$ cat src/rtl/radio_frame_deserializer_if.sv
// Signal bundle between the serial radio sample stream and the deserializer.
// The master side drives the serial bit and sync marker; the slave side returns decoded frames.
interface radio_frame_deserializer_if #(
   parameter int ERR_W = 16
);
   logic             DATA_IN;
   logic             SYNC_IN;
   logic [7:0]       WORD_OUT;
   logic [1:0]       R0_I_OUT;
   logic [1:0]       R0_Q_OUT;
   logic [1:0]       R1_I_OUT;
   logic [1:0]       R1_Q_OUT;
   logic             WORD_VALID;
   logic             LOCKED;
   logic [ERR_W-1:0] SYNC_ERR_COUNT;

   modport master (
      output DATA_IN,
      output SYNC_IN,
      input  WORD_OUT,
      input  R0_I_OUT,
      input  R0_Q_OUT,
      input  R1_I_OUT,
      input  R1_Q_OUT,
      input  WORD_VALID,
      input  LOCKED,
      input  SYNC_ERR_COUNT
   );

   modport slave (
      input  DATA_IN,
      input  SYNC_IN,
      output WORD_OUT,
      output R0_I_OUT,
      output R0_Q_OUT,
      output R1_I_OUT,
      output R1_Q_OUT,
      output WORD_VALID,
      output LOCKED,
      output SYNC_ERR_COUNT
   );
endinterface

$ cat src/rtl/radio_frame_deserializer.sv
// Aligns the 1-bit radio sample stream to 8-bit frames using the SYNC marker and emits
// {R0_I, R0_Q, R1_I, R1_Q} words while locked; a flywheel rides through isolated missing syncs.
module radio_frame_deserializer #(
   parameter int LOCK_FRAMES = 4,
   parameter int MISS_LIMIT  = 2,
   parameter int ERR_W       = 16
) (
   input logic                        SYS_CLK,
   input logic                        RST_N,
   radio_frame_deserializer_if.slave  bus
);

   typedef enum logic [1:0] {
      ST_HUNT   = 2'd0,
      ST_CHECK  = 2'd1,
      ST_LOCKED = 2'd2
   } state_t;

   localparam logic [3:0] LP_LOCK_FRAMES = 4'(LOCK_FRAMES);
   localparam logic [3:0] LP_MISS_LIMIT  = 4'(MISS_LIMIT);

   state_t           r_state;
   state_t           w_state_nxt;
   logic [2:0]       r_bit_cnt;
   logic [2:0]       w_bit_cnt_nxt;
   logic [7:0]       r_shift;
   logic [7:0]       w_shift_nxt;
   logic [7:0]       r_word;
   logic [7:0]       w_word_nxt;
   logic             r_valid;
   logic             w_valid_nxt;
   logic             r_locked;
   logic [3:0]       r_good;
   logic [3:0]       w_good_nxt;
   logic [3:0]       r_miss;
   logic [3:0]       w_miss_nxt;
   logic [ERR_W-1:0] r_err;
   logic [ERR_W-1:0] w_err_nxt;

   logic             w_err_inc;
   logic             w_slot;
   logic [3:0]       w_good_inc;
   logic [3:0]       w_miss_inc;
   logic [7:0]       w_shift_ld;
   logic [7:0]       w_shift_realign;

   assign w_slot          = (r_bit_cnt == 3'd0);
   assign w_good_inc      = r_good + 4'd1;
   assign w_miss_inc      = r_miss + 4'd1;
   assign w_shift_realign = {7'd0, bus.DATA_IN};

   // NOTE: every signal written here gets a default first, so no path leaves one unassigned (no latch).
   always_comb begin
      w_shift_ld            = r_shift;
      w_shift_ld[r_bit_cnt] = bus.DATA_IN;

      w_state_nxt   = r_state;
      w_bit_cnt_nxt = r_bit_cnt;
      w_shift_nxt   = r_shift;
      w_word_nxt    = r_word;
      w_valid_nxt   = 1'b0;
      w_good_nxt    = r_good;
      w_miss_nxt    = r_miss;
      w_err_inc     = 1'b0;

      unique case (r_state)
         ST_HUNT: begin
            w_bit_cnt_nxt = 3'd0;
            if (bus.SYNC_IN) begin
               w_shift_nxt   = w_shift_realign;
               w_bit_cnt_nxt = 3'd1;
               w_good_nxt    = 4'd0;
               w_state_nxt   = ST_CHECK;
            end
         end

         ST_CHECK: begin
            if (w_slot) begin
               if (bus.SYNC_IN) begin
                  w_shift_nxt   = w_shift_ld;
                  w_bit_cnt_nxt = 3'd1;
                  w_good_nxt    = w_good_inc;
                  if (w_good_inc == LP_LOCK_FRAMES) begin
                     w_state_nxt = ST_LOCKED;
                     w_miss_nxt  = 4'd0;
                  end
               end else begin
                  w_state_nxt   = ST_HUNT;
                  w_bit_cnt_nxt = 3'd0;
                  w_err_inc     = 1'b1;
               end
            end else if (bus.SYNC_IN) begin
               w_shift_nxt   = w_shift_realign;
               w_bit_cnt_nxt = 3'd1;
               w_good_nxt    = 4'd0;
               w_err_inc     = 1'b1;
            end else begin
               w_shift_nxt   = w_shift_ld;
               w_bit_cnt_nxt = r_bit_cnt + 3'd1;
            end
         end

         ST_LOCKED: begin
            if (bus.SYNC_IN && !w_slot) begin
               // Misplaced marker: the partial word is dropped and alignment restarts here.
               w_shift_nxt   = w_shift_realign;
               w_bit_cnt_nxt = 3'd1;
               w_good_nxt    = 4'd0;
               w_err_inc     = 1'b1;
               w_state_nxt   = ST_CHECK;
            end else begin
               w_shift_nxt   = w_shift_ld;
               w_bit_cnt_nxt = r_bit_cnt + 3'd1;
               if (r_bit_cnt == 3'd7) begin
                  w_word_nxt  = {bus.DATA_IN, r_shift[6:0]};
                  w_valid_nxt = 1'b1;
               end
               if (w_slot) begin
                  if (bus.SYNC_IN) begin
                     w_miss_nxt = 4'd0;
                  end else begin
                     w_miss_nxt = w_miss_inc;
                     w_err_inc  = 1'b1;
                     if (w_miss_inc == LP_MISS_LIMIT) begin
                        w_state_nxt   = ST_HUNT;
                        w_bit_cnt_nxt = 3'd0;
                     end
                  end
               end
            end
         end

         default: begin
            w_state_nxt   = ST_HUNT;
            w_bit_cnt_nxt = 3'd0;
         end
      endcase

      w_err_nxt = (w_err_inc && (r_err != '1)) ? r_err + 1'b1 : r_err;
   end

   // NOTE: state registers use non-blocking assignments so every flop samples pre-edge values.
   always_ff @(posedge SYS_CLK or negedge RST_N) begin
      if (!RST_N) begin
         r_state   <= ST_HUNT;
         r_bit_cnt <= 3'd0;
         r_shift   <= 8'd0;
         r_word    <= 8'd0;
         r_valid   <= 1'b0;
         r_locked  <= 1'b0;
         r_good    <= 4'd0;
         r_miss    <= 4'd0;
         r_err     <= '0;
      end else begin
         r_state   <= w_state_nxt;
         r_bit_cnt <= w_bit_cnt_nxt;
         r_shift   <= w_shift_nxt;
         r_word    <= w_word_nxt;
         r_valid   <= w_valid_nxt;
         r_locked  <= (w_state_nxt == ST_LOCKED);
         r_good    <= w_good_nxt;
         r_miss    <= w_miss_nxt;
         r_err     <= w_err_nxt;
      end
   end

   assign bus.WORD_OUT       = r_word;
   assign bus.R0_I_OUT       = r_word[7:6];
   assign bus.R0_Q_OUT       = r_word[5:4];
   assign bus.R1_I_OUT       = r_word[3:2];
   assign bus.R1_Q_OUT       = r_word[1:0];
   assign bus.WORD_VALID     = r_valid;
   assign bus.LOCKED         = r_locked;
   assign bus.SYNC_ERR_COUNT = r_err;

endmodule

$ cat src/flat_wrapper.sv
// flat-port wrapper written by rule: the top's interface ports become plain ports
module radio_frame_deserializer_flat 
#(
   parameter int LOCK_FRAMES = 4,
   parameter int MISS_LIMIT  = 2,
   parameter int ERR_W       = 16
)
  (SYS_CLK, RST_N, bus_DATA_IN, bus_SYNC_IN, bus_WORD_OUT, bus_R0_I_OUT, bus_R0_Q_OUT, bus_R1_I_OUT, bus_R1_Q_OUT, bus_WORD_VALID, bus_LOCKED, bus_SYNC_ERR_COUNT);
  radio_frame_deserializer_if #(.ERR_W(ERR_W)) bus_i ();
  input logic SYS_CLK;
  input logic RST_N;
  input wire logic [$bits(bus_i.DATA_IN)-1:0] bus_DATA_IN;
  input wire logic [$bits(bus_i.SYNC_IN)-1:0] bus_SYNC_IN;
  output wire logic [$bits(bus_i.WORD_OUT)-1:0] bus_WORD_OUT;
  output wire logic [$bits(bus_i.R0_I_OUT)-1:0] bus_R0_I_OUT;
  output wire logic [$bits(bus_i.R0_Q_OUT)-1:0] bus_R0_Q_OUT;
  output wire logic [$bits(bus_i.R1_I_OUT)-1:0] bus_R1_I_OUT;
  output wire logic [$bits(bus_i.R1_Q_OUT)-1:0] bus_R1_Q_OUT;
  output wire logic [$bits(bus_i.WORD_VALID)-1:0] bus_WORD_VALID;
  output wire logic [$bits(bus_i.LOCKED)-1:0] bus_LOCKED;
  output wire logic [$bits(bus_i.SYNC_ERR_COUNT)-1:0] bus_SYNC_ERR_COUNT;
  assign bus_i.DATA_IN = bus_DATA_IN;
  assign bus_i.SYNC_IN = bus_SYNC_IN;
  assign bus_WORD_OUT = bus_i.WORD_OUT;
  assign bus_R0_I_OUT = bus_i.R0_I_OUT;
  assign bus_R0_Q_OUT = bus_i.R0_Q_OUT;
  assign bus_R1_I_OUT = bus_i.R1_I_OUT;
  assign bus_R1_Q_OUT = bus_i.R1_Q_OUT;
  assign bus_WORD_VALID = bus_i.WORD_VALID;
  assign bus_LOCKED = bus_i.LOCKED;
  assign bus_SYNC_ERR_COUNT = bus_i.SYNC_ERR_COUNT;
  radio_frame_deserializer #(.LOCK_FRAMES(LOCK_FRAMES), .MISS_LIMIT(MISS_LIMIT), .ERR_W(ERR_W)) u_core (.SYS_CLK(SYS_CLK), .RST_N(RST_N), .bus(bus_i));
endmodule
$ cat config.mk
export PLATFORM = asap7
export DESIGN_NAME = radio_frame_deserializer_flat
export DESIGN_NICKNAME = d
export VERILOG_FILES = /design/src/rtl/radio_frame_deserializer_if.sv /design/src/rtl/radio_frame_deserializer.sv /design/src/flat_wrapper.sv
export SDC_FILE = /design/constraint.sdc
export NUM_CORES = 1
export LEC_CHECK = 0
export CORE_MARGIN = 1
export CORE_UTILIZATION = 62
export CORNER = BC
export CTS_BUF_LIST = BUFx16f_ASAP7_75t_R
export DETAILED_ROUTE_END_ITERATION = 10
export DONT_BUFFER_PORTS = 1
export PLACE_DENSITY = 0.76
export SYNTH_ARGS = -nofsm -noshare
export SYNTH_HDL_FRONTEND = slang
export SYNTH_SLANG_ARGS = --single-unit
export TNS_END_PERCENT = 100
$ cat constraint.sdc
# times in ps, capacitances in fF
create_clock -name SYS_CLK -period 233 [get_ports SYS_CLK]
set_clock_uncertainty 5 [all_clocks]
set_input_delay 11.65 -clock SYS_CLK [delete_from_list [all_inputs] [get_ports SYS_CLK]]
set_output_delay 11.65 -clock SYS_CLK [all_outputs]
set_load 5 [all_outputs]
==> results of run 1 <==
stage by stage:
| step | instance area, um^2 | hold slack (ps) |
|---|---|---|
| final | 41.6 | -1.78 |
| after global routing | 41.6 | 1.47 |
| after CTS | 41.6 | 0.408 |
| after detailed placement | 39.6 | -9.57 |
| after global placement | 39.6 | -9.53 |
| after floorplan | 38.2 | -10.3 |
how the worst max path moves through the flow:
| stage | slack (ps) | from | cells after the start | endpoint |
|---|---|---|---|---|
| 2_1_floorplan | 11 | u_core.bus.SYNC_ERR_COUNT[3] | 5 | u_core.bus.SYNC_ERR_COUNT[12] |
| 3_3_place_gp | 13 | u_core.bus.SYNC_ERR_COUNT[4] | 5 | u_core.bus.SYNC_ERR_COUNT[12] |
| 3_5_place_dp | 10 | u_core.bus.SYNC_ERR_COUNT[4] | 5 | u_core.bus.SYNC_ERR_COUNT[12] |
| 4_1_cts | 9 | u_core.bus.SYNC_ERR_COUNT[4] | 5 | u_core.bus.SYNC_ERR_COUNT[12] |
| 5_1_grt | 4 | u_core.bus.SYNC_ERR_COUNT[4] | 5 | u_core.bus.SYNC_ERR_COUNT[12] |
| 6_report | 7 | u_core.bus.SYNC_ERR_COUNT[4] | 5 | u_core.bus.SYNC_ERR_COUNT[12] |
placed cells by master (no fill, tap or decap), drive strengths merged, types with 11 or more instances in the layout:
cell type   n
NOR2       15
OR3        26
AND2       12
TIEHI      45
OR4        11
OA21       12
AO21       15
INV        50
BUF        20
DFFASRHQN  45
metal layers:
metal | GRT usage (%) | up-vias | wire length, um
M1 | - | 932 | -
M2 | 20.2 | 1360 | 212
M3 | 17.0 | 180 | 300
M4 | 2.36 | 28 | 64
M5 | 2.51 | 0 | 19
M6 | 0 | 0 | 0
M7 | 0 | - | 0
flip-flops by register name (all words and copies together) (netlist names):
| name | count |
|---|---|
| u_core.bus.SYNC_ERR_COUNT | 16 |
| u_core.bus.WORD_OUT | 8 |
| u_core.r_shift | 7 |
| u_core.r_good | 4 |
| u_core.r_miss | 4 |
| u_core.r_bit_cnt | 3 |
| u_core.bus.LOCKED | 1 |
| u_core.bus.WORD_VALID | 1 |
| u_core.r_state | 1 |
final cells by class:
type,instances,area [um^2],area share [%]
Clock buffer,5,1.60,3.86
Clock inverter,2,0.131,0.315
Inverter,48,2.10,5.05
Multi-Input combinational cell,155,15.8,38.1
Sequential cell,45,17.1,41.0
Tap cell,56,1.63,3.93
Tie cell,45,1.97,4.73
Timing Repair Buffer,15,1.25,3.01
power by group:
part           internal, uW  total, uW  switching [uW]  leakage (uW)
clock network           199        311             112       0.00171
logic                   163        407             245        0.0137
registers               314        373            58.8       0.00503
logic make-up (layout without fill, tap and decap cells):
group,after synthesis,count (layout),synth area share [%]
compound gates,55,55,16.6
xor+xnor,9,9,4.10
buf+inv,64,70,9.20
flops,45,45,47.0
other cells,1,45,0.121
simple gates,91,91,23.0
==> flow_summary.json, run 1 <==
{
  "status": "finished, violations left",
  "violations": "negative hold slack",
  "nNetsFinal": 319,
  "drt_iter0_drc": 71,
  "die_area_um2": 93.1,
  "yosysTopAreaCell": "DFFASRHQNx1",
  "port_buffers": 0,
  "hpwl_um": 438,
  "cpMaxStageDelayCell": "DFFASRHQNx1",
  "syn-cell-area_um2": 36.3,
  "wire_per_inst_um": 1.61,
  "synth_area_per_cell_um2": 0.137,
  "peakVddDrop_v": 0.00740,
  "wl_um": 597,
  "timing.final.crit_share_pct": 97.1,
  "max_freq_ghz": 4.42,
  "gp_routability_congestion": 0.537,
  "grt_start_max_net_pins": 46,
  "setup_tns_ps": 0,
  "synth_top_area_share_pct": 47.0,
  "timing.slew.headroom_pct": 51.7,
  "grt_overflow_total": 0,
  "grt_pass1_wl_um": 1010,
  "drive_above_1_share_pct": 19.7,
  "rrSetupSlack_ps": 7,
  "yosysWarnings": 1,
  "tightest_slew_ps": 155,
  "timing.rr.end": "u_core.bus.SYNC_ERR_COUNT[12]",
  "htree_levels": 2,
  "whs_ps": -1.78,
  "power-per-cell-area_mw_per_mm2": 26200,
  "cts_buffer_depth": 2,
  "cp_cell_sequence": "OR4x1 -> OR4x1 -> OR4x2 -> OR4x1 -> XNOR2x1",
  "crit_type": "reg -> reg",
  "dp_slack_ps": 10.1,
  "rows": 28,
  "maxSlewViolCount": 0,
  "grt_use_total_pct": 8.57,
  "crit_buf_inv": 0,
  "cp_common_cell": "OR4x1",
  "drc": 0,
  "crit_path_end_kind": "flop",
  "finalCoreUtilization_pct": 72.3,
  "cts.sink_count": 45,
  "core_um2": 57.6,
  "top_level_ports": 38,
  "clkTransAtPathRegs_ps": 9,
  "die_h_um": 9.65,
  "placed_cells": 360,
  "ant_nets": 0,
  "fillers": 311,
  "grt_pass1_vias": 2291,
  "critPathTopFamily": "simple AND/OR/NAND/NOR gates",
  "numCtsBuffers": 5,
  "p_leak_uw": 0.0205,
  "startpoint_type": "flop",
  "cts_tree": "built",
  "dr.pass1.iters": 4,
  "cts_root_buf": "BUFx16f",
  "maxCapViolCount": 0,
  "area_growth_pct": 14.6,
  "finalSetupViolCount": 0,
  "synth_cells": 265,
  "cp.arrival_ps": 238,
  "synthTopCellsByArea": "DFFASRHQNx1 (47%), OR3x1 (6.3%), INVx1 (5.8%), AO21x1 (3.6%), NOR2x1 (3.6%)",
  "hold_viol": 1,
  "power.total_uw": 1090,
  "cts_setup_buffers": 0,
  "yosys_most_used_dff": "DFFASRHQNx1",
  "die_w_um": 9.65,
  "synthArstFlopShare_pct": 100,
  "r2r_cells": 5,
  "fin_crit_ps": 226,
  "cp_slowest_stage_delay_ps": 48,
  "synth.distinct_cells": 28,
  "hold_buffers": 4,
  "ys_seq_elements": 45,
  "hold_class": "in -> async",
  "cp_max_fo": 7,
  "clock_latency_ps": 32,
  "ctsResizeCount": 0,
  "worst_ep_required_time_ps": 245,
  "setup_ws_ps": 6.74,
  "stdcell_count": 371,
  "antenna_cells": 0,
  "synthTopCellsByCount": "INVx1 (48), DFFASRHQNx1 (45), OR3x1 (26), AO21x1 (15), NOR2x1 (15)",
  "via_per_inst": 6.74,
  "num_vias": 2500,
  "initial_core_util_pct": 63.0,
  "seq_area_frac_synth_pct": 47.0,
  "rsz0062_at_grt": "no",
  "synth.most_common_cell": "INVx1",
  "worstReg2RegStart": "u_core.bus.SYNC_ERR_COUNT[4]"
}
No activity file was read; power rests on OpenSTA's default activity.
==> inputs of run 2 (changes only) <==
--- a/config.mk
+++ b/config.mk
@@ -6,12 +6,11 @@
 export NUM_CORES = 1
 export LEC_CHECK = 0
 export CORE_MARGIN = 1
-export CORE_UTILIZATION = 62
+export CORE_UTILIZATION = 30
 export CORNER = BC
 export CTS_BUF_LIST = BUFx16f_ASAP7_75t_R
 export DETAILED_ROUTE_END_ITERATION = 10
 export DONT_BUFFER_PORTS = 1
-export PLACE_DENSITY = 0.76
 export SYNTH_ARGS = -nofsm -noshare
 export SYNTH_HDL_FRONTEND = slang
 export SYNTH_SLANG_ARGS = --single-unit
==> flow_summary.json, run 2 (synthesized netlist as in run 1, its figures left out) <==
{
  "antenna_cells": 0,
  "cp.arrival_ps": 234,
  "core_um2": 118,
  "stdcell_count": 397,
  "crit_type": "reg -> reg",
  "drive_above_1_share_pct": 20.2,
  "top_level_ports": 38,
  "drc": 0,
  "rsz0062_at_grt": "no",
  "hpwl_um": 469,
  "dr.pass1.iters": 5,
  "num_vias": 2493,
  "wl_m4_um": 50,
  "final_cell_mix": "INVx1 (48), DFFASRHQNx1 (45), TIEHIx1 (45)",
  "maxCapViolCount": 0,
  "timing.slew.headroom_pct": 53.8,
  "hold_viol": 0,
  "cts_tree": "built",
  "grt_use_total_pct": 4.91,
  "largest_reg_flops": 16,
  "die_h_um": 13.0,
  "grt_overflow_total": 0,
  "fin_crit_ps": 222,
  "rows": 40,
  "grt_pass1_wl_um": 1080,
  "via_per_inst": 6.28,
  "wire_per_inst_um": 1.64,
  "crit_path_end_kind": "flop",
  "area_growth_pct": 17.2,
  "fillers": 565,
  "die_area_um2": 169,
  "maxSlewViolCount": 0,
  "power-per-cell-area_mw_per_mm2": 26100,
  "finalSetupViolCount": 0,
  "wl_um": 651,
  "cts.sink_count": 45,
  "cp_max_fo": 7,
  "grt_start_max_net_pins": 46,
  "cts_buffer_depth": 2,
  "final_common_cell": "INVx1",
  "dr_wl_m3_um": 313,
  "grt_pass1_vias": 2294,
  "peakVddDrop_v": 0.00875,
  "setup_tns_ps": 0,
  "cts_root_buf": "BUFx16f",
  "wl_m2_um": 267,
  "worst_ep_required_time_ps": 245,
  "placed_cells": 385,
  "startpoint_type": "flop",
  "nNetsFinal": 320,
  "top_layer_used": "M5",
  "initial_core_util_pct": 30.7,
  "port_buffers": 0,
  "multiInputGateArea_um2": 15.8,
  "die_w_um": 13.0,
  "hold_class": "in -> reg",
  "p_leak_uw": 0.0207,
  "seq_area_um2": 17.1,
  "clkTransAtPathRegs_ps": 9,
  "numCtsBuffers": 5,
  "status": "complete, no violations",
  "gp_routability_congestion": 0.563,
  "htree_levels": 2,
  "clock_latency_ps": 33,
  "ant_nets": 0,
  "drt_iter0_drc": 94,
  "tightest_slew_ps": 148,
  "timing.final.crit_share_pct": 95.2,
  "max_freq_ghz": 4.51
}
==> run 2: cell count changes in the layout (fill, tap and decap cells not counted) <==
cell,before,now
INVx3,1,0
INVx5,0,1
INVx2,1,2
BUFx6f,0,1
==> run 2: final cells by class <==
type | count | share of cell area, %
timing repair buffer | 16 | 3.29
tap | 80 | 5.49
sequential | 45 | 40.1
inverter | 48 | 4.94
multi-input combinational | 155 | 37.3
clock buffer | 5 | 3.77
tie | 45 | 4.63
clock inverter | 3 | 0.514
==> run 2: path summary, 6_finish.rpt <==
kind,startpoint,endpoint,slack [ps],cells past startpoint
max in group asynchronous,RST_N,u_core.r_shift[3],192,1
min in group asynchronous,RST_N,u_core.bus.SYNC_ERR_COUNT[4],5,1
min reg2reg,u_core.r_good[3],u_core.r_good[3],36,1
max reg2reg,u_core.bus.SYNC_ERR_COUNT[5],u_core.bus.SYNC_ERR_COUNT[12],11,5
min,bus_SYNC_IN,u_core.r_bit_cnt[2],1,3
max,u_core.bus.SYNC_ERR_COUNT[5],u_core.bus.SYNC_ERR_COUNT[12],11,5
==> run 2: per-layer routing <==
layer / up-vias / GRT usage [%]
M1: 936 / -
M6: 0 / 0
M2: 1408 / 11.5
M3: 127 / 9.57
M4: 22 / 1.60
M5: 0 / 1.41
M7: - / 0
==> run 2: power breakdown <==
part | switching [uW] | leakage, uW | total, uW | internal (uW)
Clock | 122 | 0.00178 | 323 | 201
Combinational | 249 | 0.0139 | 416 | 168
Sequential | 56.2 | 0.00503 | 370 | 314
==> run 2: metrics by stage <==
stage          total power, uW  worst slack [ps]  instance area [um^2]  utilization (%)  hold slack [ps]
2_1_floorplan              727              11.3                  38.2                -            -10.3
5_1_grt                   1150              7.22                  42.5             35.9             1.88
3_3_place_gp               782              16.2                  40.4             34.1            -8.90
3_5_place_dp               784              13.2                  40.4             34.1            -8.96
6_report                  1110              11.3                  42.5             35.9             1.39
4_1_cts                   1120              12.2                  42.5             35.9            0.343
==> run 2: worst max-delay path: stages, from the launching register on <==
cell and delay, ps:
DFFASRHQNx1 45, OR4x1 35, OR4x1 34, OR4x2 43, OR4x1 33, XNOR2x1 10
==> run 2: repair_timing <==
item | in CTS | in global routing
hold buffers | 4 | 0
setup buffers | 0 | 0
endpoints found under the hold margin | 54 | 0
gates resized for setup | 0 | 0
==> inputs of run 3 (changes only) <==
--- a/config.mk
+++ b/config.mk
@@ -5,6 +5,8 @@
 export SDC_FILE = /design/constraint.sdc
 export NUM_CORES = 1
 export LEC_CHECK = 0
+export ABC_AREA = 1
+export ABC_CLOCK_PERIOD_IN_PS = 233
 export CORE_MARGIN = 1
 export CORE_UTILIZATION = 30
 export CORNER = BC
--- a/constraint.sdc
+++ b/constraint.sdc
@@ -3,4 +3,4 @@
 set_clock_uncertainty 5 [all_clocks]
 set_input_delay 11.65 -clock SYS_CLK [delete_from_list [all_inputs] [get_ports SYS_CLK]]
 set_output_delay 11.65 -clock SYS_CLK [all_outputs]
-set_load 5 [all_outputs]
+set_load 10 [all_outputs]
==> flow_summary.json, run 3 <==
{
  "p_seq_share_pct": 25.2,
  "multiInputGateArea_um2": 25.5,
  "synth.distinct_cells": 32,
  "power_frac_clock_pct": 26.8,
  "dr_wl_m3_um": 407,
  "crit_type": "reg -> reg",
  "cts_buffer_depth": 2,
  "wire_per_inst_um": 1.61,
  "p_leak_uw": 0.0285,
  "p_sw_share_pct": 46.1,
  "placed_area_um2": 52.3,
  "maxSlewViolCount": 0,
  "maxCapViolCount": 0,
  "cp_max_fo": 16,
  "grt_pass1_wl_um": 1350,
  "cp-endpoint": "u_core.bus.SYNC_ERR_COUNT[7]",
  "num_vias": 3013,
  "stdcell_area_um2": 54.7,
  "top_level_ports": 38,
  "switching_power_uw": 547,
  "yosys_most_used_dff": "DFFASRHQNx1",
  "hold_class": "in -> async",
  "synth_cells": 346,
  "nNetsFinal": 417,
  "drc": 0,
  "hold_viol": 0,
  "hpwl_um": 613,
  "final_cell_mix": "OAI21x1 (56), INVx1 (45), DFFASRHQNx1 (45), TIEHIx1 (45), NAND2x1 (42)",
  "port_buffers": 0,
  "rsz0062_at_grt": "no",
  "rrSetupSlack_ps": 11,
  "synth-compound-area-share_pct": 20.5,
  "cts.sink_count": 45,
  "wl_m4_um": 42,
  "internal-power_uw": 639,
  "drt_iter0_drc": 33,
  "htree_levels": 2,
  "cp.arrival_ps": 235,
  "synth_comb_area_leader": "simple AND/OR/NAND/NOR gates",
  "max_freq_ghz": 4.51,
  "ys_seq_elements": 45,
  "pwr-share-comb_pct": 47.9,
  "setup_ws_ps": 11.1,
  "synthTopCellsByCount": "OAI21x1 (56), DFFASRHQNx1 (45), INVx1 (44), NAND2x1 (42), NOR2x1 (31)",
  "grt_pass1_vias": 2819,
  "seq_area_frac_synth_pct": 36.0,
  "setup_tns_ps": 0,
  "dp_slack_ps": 8.69,
  "worst_ep_required_time_ps": 246,
  "numCtsBuffers": 5,
  "synth_top_area_share_pct": 36.0,
  "synth_area_per_cell_um2": 0.137,
  "final_common_cell": "OAI21x1",
  "finalSetupViolCount": 0,
  "die_area_um2": 212,
  "seq_area_um2": 17.1,
  "synthArstFlopShare_pct": 100,
  "tightest_slew_ps": 163,
  "fillers": 762,
  "peakVddDrop_v": 0.00550,
  "die_h_um": 14.6,
  "timing.final.crit_share_pct": 95.2,
  "clkTransAtPathRegs_ps": 9,
  "synth.most_common_cell": "OAI21x1",
  "grt_use_total_pct": 4.96,
  "timing.rr.end": "u_core.bus.SYNC_ERR_COUNT[7]",
  "via_per_inst": 5.95,
  "synthSimpleGateAreaFrac_pct": 27.3,
  "crit_path_end_kind": "flop",
  "syn-cell-area_um2": 47.3,
  "power-per-cell-area_mw_per_mm2": 21700,
  "clock_latency_ps": 33,
  "core_um2": 156,
  "rows": 46,
  "synthTopCellsByArea": "DFFASRHQNx1 (36%), OAI21x1 (14%), NAND2x1 (7.8%), XOR2x2 (5.8%), NOR2x1 (5.7%)",
  "r2r_cells": 7,
  "status": "complete, no violations",
  "yosysTopAreaCell": "DFFASRHQNx1",
  "antenna_cells": 0,
  "area_growth_pct": 15.6,
  "gp_routability_congestion": 0.544,
  "largest_reg_flops": 16,
  "grt_overflow_total": 0,
  "die_w_um": 14.6,
  "ant_nets": 0,
  "cts_root_buf": "BUFx16f",
  "initial_core_util_pct": 30.4,
  "timing.slew.headroom_pct": 49.0,
  "yosysWarnings": 1,
  "startpoint_type": "flop",
  "synth_fa_ha_area_share_pct": 0,
  "drive_above_1_share_pct": 24.2,
  "power.total_uw": 1190,
  "dr.pass1.iters": 3,
  "synthXorXnorAreaFrac_pct": 6.10,
  "fin_crit_ps": 222,
  "wl_um": 817,
  "wl_m2_um": 347,
  "crit_start": "u_core.r_bit_cnt[2]",
  "cts_tree": "built",
  "worstReg2RegStart": "u_core.r_bit_cnt[2]",
  "grt_start_max_net_pins": 46
}
==> run 3: changes by cell type after synthesis, moves of 6 or more <==
cell and delta:
OAI21x1 +49, NAND2x1 +34, OR3x1 -25, XOR2x2 +17
NOR2x1 +16, NAND3x1 +12, AO32x1 -10, NOR2x2 +8
AO21x1 -7, AOI21x1 +7, AND4x1 -6
==> run 3: layer usage <==
layer	GRT usage, %	vias up	part of all wire [%]
M1	-	1175	-
M2	11.3	1715	42
M3	9.85	93	50
M4	1.45	30	5.1
M5	1.59	0	2.3
M6	0	0	0
M7	0	-	0
==> run 3: cell families (layout without fill, tap and decap cells) <==
| kind of cell | count (synthesis) | after routing |
|---|---|---|
| AOI/OAI and AO/OA | 85 | 85 |
| xor gates and xnor gates | 18 | 18 |
| buffers and inverters | 73 | 97 |
| DFF | 45 | 45 |
| other | 1 | 45 |
| and+or+nand+nor | 124 | 124 |
==> run 3: layout make-up <==
type | instances | share of cell area, %
Timing Repair Buffer | 39 | 6.16
Inverter | 50 | 4.29
Tie cell | 45 | 3.60
Sequential cell | 45 | 31.2
Clock inverter | 3 | 0.293
Tap cell | 92 | 4.90
Clock buffer | 5 | 2.93
Multi-Input combinational cell | 227 | 46.6
==> run 3: what timing repair did <==
item / 4_1_cts / 5_1_grt
endpoints found under the setup margin: 0 / 2
resized for setup: 0 / 0
endpoints found under the hold margin: 54 / 0
setup buffers: 0 / 1
hold buffers: 7 / 0
==> run 3: metrics by stage <==
| stage | hold slack [ps] | instances | utilization [%] |
|---|---|---|---|
| final | 4.09 | 506 | 35.2 |
| after CTS | 7.69 | 505 | 35.1 |
| after global routing | 10.1 | 506 | 35.2 |
| after detailed placement | -3.79 | 490 | 33.6 |
| after global placement | -3.47 | 490 | 33.6 |
| after floorplan | -10.3 | 390 | - |
==> run 3: worst min-delay path by stage <==
stage / startpoint / end / slack (ps) / depth (start not counted)
3_5_place_dp: RST_N / u_core.bus.SYNC_ERR_COUNT[14] / -4 / 0
3_3_place_gp: RST_N / u_core.bus.SYNC_ERR_COUNT[14] / -3 / 0
4_1_cts: RST_N / u_core.bus.SYNC_ERR_COUNT[14] / 8 / 1
2_1_floorplan: RST_N / u_core.bus.LOCKED / -10 / 0
5_1_grt: RST_N / u_core.bus.SYNC_ERR_COUNT[14] / 10 / 1
6_report: RST_N / u_core.bus.SYNC_ERR_COUNT[14] / 4 / 1
==> run 3: worst max-delay path: stages, from the launching register on <==
cell and delay [ps]:
DFFASRHQNx1 58, NAND2x2 20, NOR2x2 16, NAND2x1 18, AO21x1 23, BUFx3 35
NOR3x1 19, NOR2x1 10
==> run 3: power by group through the flow <==
| stage | logic [uW] | clock network, uW | registers, uW |
|---|---|---|---|
| 2_1_floorplan | 532 | 0 | 288 |
| 3_3_place_gp | 551 | 0 | 303 |
| 3_5_place_dp | 555 | 0 | 304 |
| 4_1_cts | 569 | 324 | 301 |
| 5_1_grt | 596 | 332 | 302 |
| 6_report | 568 | 318 | 299 |
